File: src/rtl/multicycle_control_unit_pkg.sv
// Shared encodings for the multicycle control unit: FSM states, ALUOp/ALUControl codes, opcodes.
// The ILLEGAL state exists only when CTRL_ILLEGAL_TRAP_EN is defined.
package multicycle_control_unit_pkg;

  localparam int STATE_ENC_W = 4;

  typedef enum logic [STATE_ENC_W-1:0] {
    S_FETCH    = 4'd0,
    S_DECODE   = 4'd1,
    S_MEMADR   = 4'd2,
    S_MEMREAD  = 4'd3,
    S_MEMWB    = 4'd4,
    S_MEMWRITE = 4'd5,
    S_EXECR    = 4'd6,
    S_EXECI    = 4'd7,
    S_ALUWB    = 4'd8,
    S_BRANCH   = 4'd9,
    S_JAL      = 4'd10
`ifdef CTRL_ILLEGAL_TRAP_EN
    , S_ILLEGAL = 4'd11
`endif
  } state_t;

  typedef enum logic [1:0] {
    ALUOP_ADD   = 2'b00,
    ALUOP_SUB   = 2'b01,
    ALUOP_FUNCT = 2'b10
  } alu_op_t;

  typedef enum logic [2:0] {
    ALU_ADD = 3'b000,
    ALU_SUB = 3'b001,
    ALU_AND = 3'b010,
    ALU_OR  = 3'b011,
    ALU_XOR = 3'b100,
    ALU_SLT = 3'b101
  } alu_ctrl_t;

  localparam logic [6:0] OP_LOAD   = 7'b0000011;
  localparam logic [6:0] OP_STORE  = 7'b0100011;
  localparam logic [6:0] OP_RTYPE  = 7'b0110011;
  localparam logic [6:0] OP_ITYPE  = 7'b0010011;
  localparam logic [6:0] OP_BRANCH = 7'b1100011;
  localparam logic [6:0] OP_JAL    = 7'b1101111;

  // Immediate format select: I/load 00, S 01, B 10, J 11, anything else 00.
  function automatic logic [1:0] imm_src_of(input logic [6:0] op);
    case (op)
      OP_STORE:  return 2'b01;
      OP_BRANCH: return 2'b10;
      OP_JAL:    return 2'b11;
      default:   return 2'b00;
    endcase
  endfunction

endpackage

File: src/rtl/alu_op_decoder.sv
// ALU operation decoder: maps the FSM's ALUOp plus funct3/funct7b5/op[5] to an ALUControl code.
module alu_op_decoder
  import multicycle_control_unit_pkg::*;
(
  input  alu_op_t     alu_op,
  input  logic [2:0]  funct3,
  input  logic        funct7b5,
  input  logic        op5,
  output alu_ctrl_t   alu_ctrl
);

  always_comb begin
    // NOTE: the output gets a default before the case so every path assigns it and no latch is inferred.
    alu_ctrl = ALU_ADD;
    case (alu_op)
      ALUOP_SUB: alu_ctrl = ALU_SUB;
      ALUOP_FUNCT: begin
        case (funct3)
          3'b000:  alu_ctrl = (funct7b5 & op5) ? ALU_SUB : ALU_ADD;
          3'b010:  alu_ctrl = ALU_SLT;
          3'b100:  alu_ctrl = ALU_XOR;
          3'b110:  alu_ctrl = ALU_OR;
          3'b111:  alu_ctrl = ALU_AND;
          default: alu_ctrl = ALU_ADD;
        endcase
      end
      default: alu_ctrl = ALU_ADD;
    endcase
  end

endmodule

File: src/rtl/multicycle_control_unit.sv
// Moore-style control FSM for a multicycle RISC-V datapath with memory handshake and enable gating.
// Optional macro CTRL_ILLEGAL_TRAP_EN adds a sticky ILLEGAL trap state for unknown opcodes.
module multicycle_control_unit
  import multicycle_control_unit_pkg::*;
#(
  parameter int ALUCTRL_W = 3,
  parameter int STATE_W   = 4
) (
  input  logic                 clk,
  input  logic                 rst_n,
  input  logic [6:0]           op,
  input  logic [2:0]           funct3,
  input  logic                 funct7b5,
  input  logic                 Zero,
  input  logic                 MemReady,
  output logic                 PCWrite,
  output logic                 AdrSrc,
  output logic                 IRWrite,
  output logic                 MemWrite,
  output logic                 RegWrite,
  output logic [1:0]           ResultSrc,
  output logic [1:0]           ALUSrcA,
  output logic [1:0]           ALUSrcB,
  output logic [1:0]           ImmSrc,
  output logic [ALUCTRL_W-1:0] ALUControl,
  output logic                 Illegal
);

  logic [STATE_W-1:0] state_q;
  logic               running_q;
  state_t             state;
  state_t             state_d;

  logic       adr_src;
  logic       ir_write;
  logic       mem_write;
  logic       reg_write;
  logic       pc_update;
  logic       branch;
  logic [1:0] result_src;
  logic [1:0] alu_src_a;
  logic [1:0] alu_src_b;
  alu_op_t    alu_op;
  alu_ctrl_t  alu_ctrl;

  assign state = state_t'(state_q[STATE_ENC_W-1:0]);

  // The state only advances once running is set, so the idle cycle after reset never skips a fetch.
  always_ff @(posedge clk or negedge rst_n) begin
    // NOTE: only control registers are reset here; sequential state is updated with non-blocking assignments.
    if (!rst_n) begin
      state_q   <= STATE_W'(S_FETCH);
      running_q <= 1'b0;
    end else begin
      running_q <= 1'b1;
      if (running_q) state_q <= STATE_W'(state_d);
    end
  end

  always_comb begin
    state_d    = state;
    adr_src    = 1'b0;
    ir_write   = 1'b0;
    mem_write  = 1'b0;
    reg_write  = 1'b0;
    pc_update  = 1'b0;
    branch     = 1'b0;
    result_src = 2'b00;
    alu_src_a  = 2'b00;
    alu_src_b  = 2'b00;
    alu_op     = ALUOP_ADD;
    case (state)
      S_FETCH: begin
        alu_src_b  = 2'b10;
        result_src = 2'b10;
        if (MemReady) begin
          ir_write  = 1'b1;
          pc_update = 1'b1;
          state_d   = S_DECODE;
        end
      end
      S_DECODE: begin
        alu_src_a = 2'b01;
        alu_src_b = 2'b01;
        case (op)
          OP_LOAD, OP_STORE: state_d = S_MEMADR;
          OP_RTYPE:          state_d = S_EXECR;
          OP_ITYPE:          state_d = S_EXECI;
          OP_BRANCH:         state_d = S_BRANCH;
          OP_JAL:            state_d = S_JAL;
`ifdef CTRL_ILLEGAL_TRAP_EN
          default:           state_d = S_ILLEGAL;
`else
          default:           state_d = S_FETCH;
`endif
        endcase
      end
      S_MEMADR: begin
        alu_src_a = 2'b10;
        alu_src_b = 2'b01;
        state_d   = (op == OP_LOAD) ? S_MEMREAD : S_MEMWRITE;
      end
      S_MEMREAD: begin
        adr_src = 1'b1;
        if (MemReady) state_d = S_MEMWB;
      end
      S_MEMWB: begin
        result_src = 2'b01;
        reg_write  = 1'b1;
        state_d    = S_FETCH;
      end
      S_MEMWRITE: begin
        adr_src   = 1'b1;
        mem_write = 1'b1;
        if (MemReady) state_d = S_FETCH;
      end
      S_EXECR: begin
        alu_src_a = 2'b10;
        alu_op    = ALUOP_FUNCT;
        state_d   = S_ALUWB;
      end
      S_EXECI: begin
        alu_src_a = 2'b10;
        alu_src_b = 2'b01;
        alu_op    = ALUOP_FUNCT;
        state_d   = S_ALUWB;
      end
      S_ALUWB: begin
        reg_write = 1'b1;
        state_d   = S_FETCH;
      end
      S_BRANCH: begin
        alu_src_a = 2'b10;
        alu_op    = ALUOP_SUB;
        branch    = 1'b1;
        state_d   = S_FETCH;
      end
      S_JAL: begin
        alu_src_a = 2'b01;
        alu_src_b = 2'b10;
        pc_update = 1'b1;
        state_d   = S_ALUWB;
      end
`ifdef CTRL_ILLEGAL_TRAP_EN
      S_ILLEGAL: state_d = S_ILLEGAL;
`endif
      default: state_d = S_FETCH;
    endcase
  end

  alu_op_decoder u_alu_op_decoder (
    .alu_op   (alu_op),
    .funct3   (funct3),
    .funct7b5 (funct7b5),
    .op5      (op[5]),
    .alu_ctrl (alu_ctrl)
  );

  // funct3[0] distinguishes bne from beq, so one compare serves both branches.
  assign PCWrite    = running_q & (pc_update | (branch & (Zero ^ funct3[0])));
  assign IRWrite    = running_q & ir_write;
  assign MemWrite   = running_q & mem_write;
  assign RegWrite   = running_q & reg_write;
  assign AdrSrc     = adr_src;
  assign ResultSrc  = result_src;
  assign ALUSrcA    = alu_src_a;
  assign ALUSrcB    = alu_src_b;
  assign ImmSrc     = imm_src_of(op);
  assign ALUControl = ALUCTRL_W'(alu_ctrl);

`ifdef CTRL_ILLEGAL_TRAP_EN
  assign Illegal = (state == S_ILLEGAL);
`else
  assign Illegal = 1'b0;
`endif

endmodule

File: config.mk
export PLATFORM = ihp-sg13g2
export DESIGN_NAME = multicycle_control_unit
export DESIGN_NICKNAME = d
export VERILOG_FILES = /design/src/rtl/multicycle_control_unit_pkg.sv /design/src/rtl/alu_op_decoder.sv /design/src/rtl/multicycle_control_unit.sv
export SDC_FILE = /design/constraint.sdc
export NUM_CORES = 1
export LEC_CHECK = 0
export BUFFER_PORTS_ARGS = -buffer_cell sg13g2_buf_4
export CAP_MARGIN = 40
export CORE_AREA = 20 20 83 86
export CTS_CLUSTER_SIZE = 8
export DETAILED_ROUTE_END_ITERATION = 7
export DIE_AREA = 0 0 103 106
export PLACE_DENSITY = 0.54
export SYNTH_ARGS = -nofsm -noshare
export SYNTH_HDL_FRONTEND = slang
export SYNTH_SLANG_ARGS = --single-unit
File: constraint.sdc
create_clock -name clk -period 1.15 [get_ports clk]
set_input_delay 0.0575 -clock clk [delete_from_list [all_inputs] [get_ports clk]]
set_output_delay 0.0575 -clock clk [all_outputs]
set_load 0.02 [all_outputs]
## Word level (Yosys, flattened, before mapping)

Cells that the tools add are included.

| storage, ports and cells | value |
|---|---|
| register bits after elaboration | 5 |
| bits in latches | 0 |
| RAM bits | 0 |
| ROM bits | 0 |
| input port bits | 15 |
| output and inout port bits | 17 |
| memories kept | 0 |

| operators by class | value |
|---|---|
| add/subtract/negate cells | 0 |
| $mul | 0 |
| divide/modulo/power cells | 0 |
| order comparisons | 0 |
| equality and inequality tests | 25 |
| shift-type cells | 0 |
| muxes and demuxes | 21 |
| bitwise gates (word level) | 8 |
| reductions and logical operators | 12 |

Operator list:

| cell | count |
|---|---|
| 4-bit case mux with 6 select lines | 1 |
| 4-bit case mux with 5 select lines | 1 |
| 4-bit by 3-bit == test with 1-bit output, second input constant | 4 |
| 2-bit case mux with 2 select lines | 4 |
| 3-bit case mux with 5 select lines | 1 |
| 7-bit by 6-bit == test with 1-bit output, second input constant | 2 |
| 7-bit == test, second input constant | 2 |
| 4-bit == test, second input constant | 3 |
| 4-bit 2-to-1 mux | 3 |
| 2-bit OR reduction | 6 |
| 3-bit == test, second input constant | 3 |
| 4-bit by 2-bit == test with 1-bit output, second input constant | 2 |
| 7-bit by 2-bit == test with 1-bit output, second input constant | 1 |
| 7-bit by 5-bit == test with 1-bit output, second input constant | 1 |
| 1-bit 2-to-1 mux | 7 |
| 1-bit bitwise AND | 6 |
| 2-bit inequality test, second input constant | 3 |
| 2-bit case mux with 3 select lines | 1 |
| 3-bit case mux with 2 select lines | 1 |
| 3-bit OR reduction | 2 |
| 4-bit by 1-bit == test with 1-bit output, second input constant | 1 |
| 4-bit zero test | 1 |
| 4-bit AND reduction | 1 |
| 4-bit OR reduction | 1 |
| 8 further kinds | 8 |

## Longest topological paths before layout

Gate-level depths: netlist (run 1).

| logic depth | value |
|---|---|
| word-level depth | 5 |
| gate-level depth with buffers | 6 |
| mapped depth without buffers | 5 |

## Modules after synthesis

From an unflattened synthesis (run 1), not the netlist that was laid out.

| unflattened totals | value |
|---|---|
| cell total of the unflattened synthesis | 94 |
| area, all modules | 1097.7 um^2 |

By module, submodules not included:

| module | instances | cells an instance | area an instance (um^2) | seq. area each (um^2) |
|---|---|---|---|---|
| multicycle_control_unit | 1 | 84 | 999.7 | 244.9 |
| alu_op_decoder | 1 | 10 | 98.0 | 0.0 |

## Worst setup path after synthesis (run 1)

OpenSTA, ideal clock, no wires.

| timing path | value |
|---|---|
| path type | flip-flop to flip-flop |
| start point | reg state_q[0], in the netlist state[0] |
| end point | reg state_q[1], in the netlist state[1] |
| setup time | 0.124 ns |
| arrival | 0.876 ns |
| data required time | 1.026 ns |
| setup slack | 0.151 ns |
| cell stages (with the launch flop) | 6 |
| path buffers | 1 |
| period minus slack after synthesis | 0.999 ns |
| cells stage by stage | dfrbpq_1 buf_8 nand2b_2 mux2_1 o21ai_1 mux2_2 |

| between the ends | value |
|---|---|
| cells in the longest elaborated chain, start to end | 3 |
| elaborated cells on any way between the ends | 14 |

Ends and longest elaborated chain:

| what | RTL line | source |
|---|---|---|
| from (decl) | multicycle_control_unit.sv:29 | `logic [STATE_W-1:0] state_q;` |
| from (signal assigned) | multicycle_control_unit.sv:52 | `state_q <= STATE_W'(S_FETCH);` |
| from (signal assigned) | multicycle_control_unit.sv:56 | `if (running_q) state_q <= STATE_W'(state_d);` |
| 4-bit == test, or another cell as far along | multicycle_control_unit.sv:72 | `case (state)` |
| 3-bit OR reduction (no line) / 2-bit inequality test (equally long branches) | -- |  |
| 4-bit case mux with 6 select lines / 4-bit AND reduction (equally long branches) | -- |  |

Several ways; a longest one is shown, not always the timed one.
A chain may end at the register's enable or synchronous reset.

## Worst setup path in the final report (run 1)

| timing path | value |
|---|---|
| start point | reg state_q[3], in the netlist state[3] |
| end point | out RegWrite |

| between the ends | value |
|---|---|
| cells in the longest elaborated chain, start to end | 4 |
| elaborated cells on any way between the ends | 5 |

Ends and longest elaborated chain:

| what | RTL line | source |
|---|---|---|
| 4-bit by 3-bit == test with 1-bit output / 4-bit == test (equally long branches) | multicycle_control_unit.sv:72 |  |
| 2-bit OR reduction (no line) (*) | -- |  |
| 1-bit 2-to-1 mux (*) | multicycle_control_unit.sv:72 |  |
| 1-bit bitwise AND (*) | multicycle_control_unit.sv:163 | `assign RegWrite = running_q & reg_write;` |
| to (decl) | multicycle_control_unit.sv:20 | `output logic RegWrite,` |

Every way passes the cells marked *; elsewhere a longest branch is shown, timed or not.

==> results.json, run 1 <==
{
  "drive_gt1_share_pct": 33.85,
  "areaGrowthSynthToFinish_pct": 45.10,
  "portBuffers": 30,
  "nets": 146,
  "worst_pin_slew_ns": 0.2513,
  "worstSetupPathType": "flop to output port",
  "cts.sinks": 5,
  "place_congestion": 0.5261,
  "cp_max_fo": 8,
  "diodes": 0,
  "wl_per_cell_microns": 23.08,
  "cp.buffers_inverters": 2,
  "syn_nets": 106,
  "core_area_sq_um": 3774,
  "hold_viol": 0,
  "core.rowCount": 16,
  "antenna_left": 0,
  "worstPathRequired_ns": 1.09,
  "synth_xor_area_share_pct": 8.989,
  "drt_iter0_markers": 34,
  "n_tap_cell": 0,
  "finalSetupViolCount": 0,
  "netlist_area_sq_um": 1130,
  "synth_area_per_cell_sq_um": 12.42,
  "cts_tree": "done",
  "drt_wl_total_mm": 3.001,
  "syn_inst": 91,
  "arrival_ns": 1.01,
  "crit_chain": "buf_1 > xor2_1 > and3_1 > buf_4",
  "muxShareOfSynthArea_pct": 6.581,
  "slew_violations": 0,
  "power.density_nw_per_um2": 518.6,
  "leakage_uw": 0.1408,
  "maxCapViolations": 0,
  "fp.dieW_microns": 103,
  "vias_per_cell": 5.508,
  "r2r_end": "state[1]",
  "design.portCount": 32,
  "drc": 0,
  "grt_use_total_pct": 3.959,
  "die_y_microns": 106,
  "initial_utilization_pct": 29.95,
  "grt_max_degree": 9,
  "cts-root-buf": "buf_2",
  "post-route-period-util_pct": 92.66,
  "dr_total_vias": 716,
  "synth_compound_area_share_pct": 12.84,
  "synth_top_area_share_pct": 21.67,
  "clk_pin_slew_ns": 0.04,
  "utilization_pct": 43.46,
  "antenna_found_initial": 0,
  "critPathCaptureType": "output port",
  "drv_fanout": 0,
  "r2r.worst_path.cells": 4,
  "yosysWarnings": 1,
  "synthTopCellsByCount": "nor2_1, nand2_1, o21ai_1",
  "synth_most_common_cell": "nor2_1",
  "placed_area_sq_um": 1571,
  "nFillCells": 259,
  "synth_simple_gate_area_share_pct": 41.73,
  "fin_total_pwr_uw": 850.7,
  "crit_slowest_cell": "dfrbpq_1",
  "first_pass_iters": 4,
  "fin_setup_tns_ns": 0,
  "cts_max_level": 1,
  "grt.overflow.total": 0,
  "die-area_sq_um": 10920,
  "crit_family": "buffers and inverters",
  "cts_buffers": 3,
  "clock_path_buffers": 2,
  "synth_largest_area_cell": "dfrbpq_1",
  "rsz0062_at_grt": "false",
  "maxSlewHeadroom_pct": 89.98,
  "synth_cell_type_count": 31,
  "r2r_slack_ns": 0.12,
  "dp_hpwl_mm": 2.589,
  "synthTopCellsByArea": "dfrbpq_1, nor2_1, o21ai_1",
  "fin_crit_ns": 1.066,
  "timing.rr.start": "state[2]",
  "final_area_sq_um": 1640,
  "start_kind": "flop",
  "ctsHoldBuffers": 0,
  "synth-seq-cells": 5,
  "synth_ff_type": "dfrbpq_1",
  "fmax_mhz": 938.5,
  "crit_path_max_incr_delay_ns": 0.28,
  "outcome": "finished clean",
  "peakVddDrop_uv": 4321,
  "synth_comb_area_leader": "simple AND/OR/NAND/NOR gates",
  "hp-class": "input pin to asynchronous set/reset pin",
  "clk_latency_ns": 0.14,
  "ys_seq_area_share_pct": 21.67,
  "first_global_vias": 771,
  "fin_skew_ns": 0.002529,
  "grt_pass1_wl_mm": 4.845
}
## metrics by stage
step	hold WS, ns	worst slack, ns	instances
6_report	0.1133	0.08446	130
5_1_grt	0.1067	0.002527	130
4_1_cts	0.1106	0.01086	129
3_5_place_dp	0.2569	0.1100	125
3_3_place_gp	0.2551	0.1134	125
2_1_floorplan	0.1545	0.1506	91
## cell type report
class	instances	area, sq um	share of cell area (%)
sequential	5	246.8	15.04
timing repair buffer	41	526.2	32.08
inverter	2	10.89	0.6637
multi-input combinational	76	809.2	49.34
tie	2	14.52	0.8850
clock buffer	3	27.22	1.659
clock inverter	1	5.443	0.3319
## registers in the layout, indices dropped and copies added, names as in the netlist
register and cells:
running_q 1, state 4
## repair_timing
action	in CTS	in global routing
setup buffers	0	1
setup endpoints to repair	1	8
gates cloned	0	0
gates resized for setup	1	8
## worst register-to-register path, stage delays in order (launching register included)
cell and delay [ns]:
dfrbpq_1 0.20, xor2_1 0.13, mux2_1 0.13, o21ai_1 0.22
mux2_2 0.23
## layout by cell type (no fill, tap or decap), types with 3 or more instances in the layout
cell / synthesis / final
nand2b_1: 4 / 3
inv_1: 2 / 3
nand2_1: 8 / 8
xnor2_1: 3 / 3
nor2_1: 13 / 12
buf_2: 0 / 5
nor3_1: 5 / 5
xor2_1: 4 / 4
buf_4: 1 / 31
mux2_1: 3 / 3
o21ai_1: 8 / 8
dfrbpq_1: 5 / 4
buf_1: 4 / 8
a21oi_1: 4 / 4
nand3b_1: 3 / 3
## power breakdown
group | switching, uW | total, uW | internal (uW)
combinational | 242 | 468 | 226
sequential | 20.9 | 289 | 268
clock | 40.5 | 94.2 | 53.6
## how the worst max path moves through the flow
stage,end,from,cells past startpoint
after floorplan,state[1],state[0],5
after global placement,state[3],state[0],6
after detailed placement,state[3],state[0],6
after CTS,ALUSrcA[1],state[0],6
after global routing,ALUSrcB[1],state[1],5
final,RegWrite,state[3],4
## cell families (layout without fill, tap and decap cells)
logic type / Yosys count / after routing
buf+inv: 8 / 47
flops: 5 / 5
mux: 4 / 4
xor+xnor: 7 / 7
simple gates: 50 / 50
other cells: 2 / 2
compound gates: 15 / 15
## layer usage
layer	wire length, microns	GRT usage, %
Metal2	1649	10.62
Metal3	1327	5.925
Metal4	24	0
Metal5	0	0
Note: power is estimated with default switching activity, not from simulation.
==> run 2, diff against run 1 <==
RECOVER_POWER = 100   (was not set)
==> results.json, run 2 (synthesis gave the netlist of run 1 again) <==
{
  "peakVddDrop_uv": 4260,
  "maxSlewHeadroom_pct": 86.58,
  "outcome": "finished clean",
  "cp_max_fo": 8,
  "areaGrowthSynthToFinish_pct": 39.49,
  "grt_pass1_wl_mm": 4.845,
  "cts-root-buf": "buf_2",
  "hp-class": "input pin to asynchronous set/reset pin",
  "fin_skew_ns": 0.003208,
  "critPathCaptureType": "output port",
  "vias_per_cell": 5.423,
  "fin_setup_tns_ns": 0,
  "top_usage_layer": "Metal2",
  "nFillCells": 262,
  "drive_gt1_share_pct": 26.92,
  "nets": 146,
  "grt.metal2_usage_pct": 10.62,
  "core.rowCount": 16,
  "worst_pin_slew_ns": 0.3364,
  "wirelength_metal2_mm": 1.646,
  "die_y_microns": 106,
  "fp.dieW_microns": 103,
  "place_congestion": 0.5261,
  "grt_util_metal3_pct": 5.925,
  "initial_utilization_pct": 29.95,
  "design.portCount": 32,
  "dr_total_vias": 705,
  "grt_use_total_pct": 3.959,
  "final_common_cell": "buf_4",
  "n_tap_cell": 0,
  "rsz0062_at_grt": "false",
  "clk_pin_slew_ns": 0.04,
  "grt.overflow.total": 0,
  "dr_wl_metal4_microns": 10,
  "worstPathRequired_ns": 1.09,
  "worstSetupPathType": "flop to output port",
  "drt_wl_total_mm": 2.996,
  "drc": 0,
  "mostFrequentLayoutCells": "buf_4, buf_1, nor2_1",
  "slew_violations": 0,
  "drt_iter0_markers": 35,
  "clk_latency_ns": 0.14,
  "antenna_found_initial": 0,
  "cts.sinks": 5,
  "antenna_left": 0,
  "ctsHoldBuffers": 0,
  "cts_tree": "done",
  "wl_per_cell_microns": 23.05,
  "portBuffers": 30,
  "clock_path_buffers": 2,
  "first_pass_iters": 2,
  "holdWs_ns": 0.1870,
  "diodes": 0,
  "first_global_vias": 771,
  "finalSetupViolCount": 0,
  "largest_reg_flops": 4,
  "die-area_sq_um": 10920,
  "start_kind": "flop",
  "dr_wl_metal3_mm": 1.339,
  "fin_crit_ns": 1.083,
  "cts_max_level": 1,
  "metal4_usage_pct": 0,
  "grt_max_degree": 9,
  "drv_fanout": 0,
  "fmax_mhz": 923.7,
  "dp_hpwl_mm": 2.589,
  "arrival_ns": 1.03,
  "maxCapViolations": 0,
  "cts_buffers": 3,
  "core_area_sq_um": 3774,
  "leakage_uw": 0.1432,
  "hold_viol": 0,
  "power.density_nw_per_um2": 525.3,
  "post-route-period-util_pct": 94.14
}
run 2: cell types whose count changed in the layout (fill, tap and decap cells not counted):
cell,before,now
buf_1,8,15
nor4_2,1,0
buf_4,31,24
dfrbpq_2,1,0
nor4_1,1,2
dfrbpq_1,4,5
run 2: timing repair:
item / CTS / global route
setup endpoints to repair: 1 / 8
setup buffers: 0 / 1
gates resized for setup: 1 / 8
cloned: 0 / 0
endpoints found under the hold margin: 0 / 0
run 2: cell type report:
type | count | area, sq um | area share, %
clock inverters | 1 | 5.443 | 0.3452
repair buffers | 41 | 475.4 | 30.15
multi-input cells | 76 | 798.3 | 50.63
clock buffers | 3 | 27.22 | 1.726
tie cells | 2 | 14.52 | 0.9206
inverters | 2 | 10.89 | 0.6905
flip-flops and latches | 5 | 244.9 | 15.54
run 2: path summary, 6_finish.rpt:
| check | start | cells past startpoint | slack, ns | end |
|---|---|---|---|---|
| min in group clk | op[4] | 5 | 0.22 | state[2] |
| max in group asynchronous | rst_n | 1 | 0.94 | running_q |
| setup reg to reg | state[0] | 4 | 0.09 | state[1] |
| hold / removal | rst_n | 1 | 0.19 | state[1] |
| hold reg to reg | state[2] | 2 | 0.32 | state[2] |
| setup / recovery | state[3] | 4 | 0.07 | RegWrite |
run 2: power breakdown:
part	internal, uW	switching (uW)	total, uW
logic	208	241	449
registers	264	20.0	284
clock network	53.6	40.9	94.7
total	526	302	828
run 2: through the flow:
step / power, uW / instances / instance area (sq um) / setup WS, ns / util (%)
4_1_cts: 839.6 / 129 / 1608 / 0.01086 / 42.60
3_5_place_dp: 742.4 / 125 / 1571 / 0.1100 / 41.63
5_1_grt: 885.8 / 130 / 1577 / 0.002511 / 41.78
6_report: 828.2 / 130 / 1577 / 0.06740 / 41.78
3_3_place_gp: 736.5 / 125 / 1571 / 0.1134 / 41.63
2_1_floorplan: 574.6 / 91 / 1130 / 0.1506 / -
run 2: worst max-delay path: stages, from the launching register on:
cell and delay [ns]:
dfrbpq_1 0.28, buf_1 0.21, xor2_1 0.14, and3_1 0.13, buf_1 0.13
run 2: metal layers:
layer / up-vias / share of wire [%]
Metal1: 388 / -
Metal2: 315 / 55
Metal3: 2 / 45
Metal4: 0 / 0.33
Metal5: - / 0
==> run 3, diff against run 2 <==
BUFFER_PORTS_ARGS = -buffer_cell sg13g2_buf_2   (was -buffer_cell sg13g2_buf_4)
GPL_TIMING_DRIVEN = 0   (was not set)
==> results.json, run 3 (synthesis gave the netlist of run 1 again) <==
{
  "r2r_slack_ns": 0.09,
  "nFillCells": 272,
  "final_area_sq_um": 1546,
  "power_frac_seq_pct": 33.3,
  "core_area_sq_um": 3774,
  "maxCapViolations": 0,
  "grt.overflow.total": 0,
  "r2r_end": "state[1]",
  "fp.dieW_microns": 103,
  "slew_violations": 0,
  "first_global_vias": 821,
  "worst_pin_slew_ns": 0.3383,
  "grt_use_total_pct": 3.988,
  "cp_max_fo": 8,
  "drt_iter0_markers": 35,
  "drive_gt1_share_pct": 23.19,
  "die_y_microns": 106,
  "leakage_uw": 0.1419,
  "antenna_found_initial": 0,
  "initial_utilization_pct": 29.95,
  "post-route-period-util_pct": 92.46,
  "start_kind": "flop",
  "fmax_mhz": 940.5,
  "grt_pass1_wl_mm": 4.896,
  "fin_total_pwr_uw": 838.1,
  "cts-root-buf": "buf_2",
  "place_congestion": 0.5382,
  "dr_total_vias": 747,
  "fin_crit_ns": 1.063,
  "worstSetupPathType": "flop to flop",
  "maxSlewHeadroom_pct": 86.51,
  "cts_max_level": 1,
  "fin_ws_ns": 0.08668,
  "critPathCaptureType": "flop",
  "die-area_sq_um": 10920,
  "crit_path_max_incr_delay_ns": 0.19,
  "drt_wl_total_mm": 2.985,
  "dp_hpwl_mm": 2.452,
  "crit_slowest_cell": "dfrbpq_2",
  "peakVddDrop_uv": 1719,
  "intPower_uw": 528.2,
  "design.portCount": 32,
  "largest_reg_flops": 4,
  "clock_path_buffers": 2,
  "crit_chain": "buf_8 > buf_4 > nand2b_2 > mux2_1 > o21ai_1 > buf_2 > mux2_2",
  "core.rowCount": 16,
  "grt_max_degree": 9,
  "fin_skew_ns": 0.001918,
  "hp-class": "input pin to asynchronous set/reset pin",
  "portBuffers": 30,
  "diodes": 0,
  "worstPathRequired_ns": 1.18,
  "vias_per_cell": 5.413,
  "hold_viol": 0,
  "first_pass_iters": 4,
  "outcome": "finished clean",
  "placed_area_sq_um": 1432,
  "n_tap_cell": 0,
  "clk_pin_slew_ns": 0.04,
  "antenna_left": 0,
  "pwr-share-comb_pct": 55.0,
  "power.density_nw_per_um2": 542.2,
  "switching_share_pct": 36.96,
  "utilization_pct": 40.96,
  "pre_cts_ws_ns": -0.1588,
  "arrival_ns": 1.09,
  "timing.rr.start": "state[0]",
  "wl_per_cell_microns": 21.63,
  "cts_tree": "done",
  "finalSetupViolCount": 0,
  "power.switching_uw": 309.8,
  "rsz0062_at_grt": "false",
  "nets": 154,
  "drv_fanout": 0,
  "power_frac_clock_pct": 11.7,
  "cts.sinks": 5,
  "areaGrowthSynthToFinish_pct": 36.76,
  "drc": 0,
  "mostFrequentLayoutCells": "buf_1, buf_2, nor2_1",
  "cts_buffers": 3,
  "ctsHoldBuffers": 0,
  "fin_setup_tns_ns": 0,
  "multi_input_area_sq_um": 785.6,
  "clk_latency_ns": 0.14,
  "seqCellArea_sq_um": 248.6,
  "final_common_cell": "buf_1",
  "r2r.worst_path.cells": 7
}
-- run 3: how the worst max path moves through the flow --
stage                        start  cells past startpoint       endpoint
after floorplan           state[0]                      5       state[1]
after global placement    state[0]                      5       state[1]
after detailed placement  state[0]                      6       state[1]
after CTS                 state[2]                      6  ALUControl[0]
after global routing      state[0]                      7       state[1]
final                     state[0]                      7       state[1]
-- run 3: worst max-delay path: cells and delay by family, from the launching register on --
family,cells,cell delay (ns)
flip-flops,1,0.19
multiplexers,2,0.30
AND/OR/NAND/NOR,1,0.06
AO/OA/AOI/OAI,1,0.08
buffers and inverters,3,0.31
-- run 3: final cells by class --
| cell class | count | area share (%) |
|---|---|---|
| Clock buffer | 3 | 1.761 |
| Sequential cell | 5 | 16.08 |
| Clock inverter | 1 | 0.3521 |
| Tie cell | 2 | 0.9390 |
| Multi-Input combinational cell | 76 | 50.82 |
| Timing Repair Buffer | 43 | 24.88 |
| Inverter | 2 | 0.7042 |
| Buffer | 6 | 4.460 |
-- run 3: stage by stage --
stage / cells / hold slack, ns
2_1_floorplan: 91 / 0.1545
3_3_place_gp: 121 / 0.2705
3_5_place_dp: 125 / 0.2701
4_1_cts: 134 / 0.1204
5_1_grt: 138 / 0.1770
6_report: 138 / 0.1716
-- run 3: power groups by stage --
stage | Combinational, uW | Sequential [uW] | Clock, uW
final | 461 | 279 | 98.1
after floorplan | 297 | 278 | 0
after CTS | 459 | 278 | 101
after global routing | 504 | 282 | 109
after global placement | 426 | 280 | 0
after detailed placement | 441 | 280 | 0
-- run 3: routing by layer --
| layer | wire length (microns) | track usage, % |
|---|---|---|
| Metal2 | 1622 | 10.53 |
| Metal5 | 0 | 0 |
| Metal4 | 37 | 0 |
| Metal3 | 1325 | 6.090 |
-- run 3: repair_timing --
action / CTS / global route
setup endpoints to repair: 10 / 13
pin swaps: 1 / 3
resized for setup: 5 / 8
setup buffers: 5 / 4
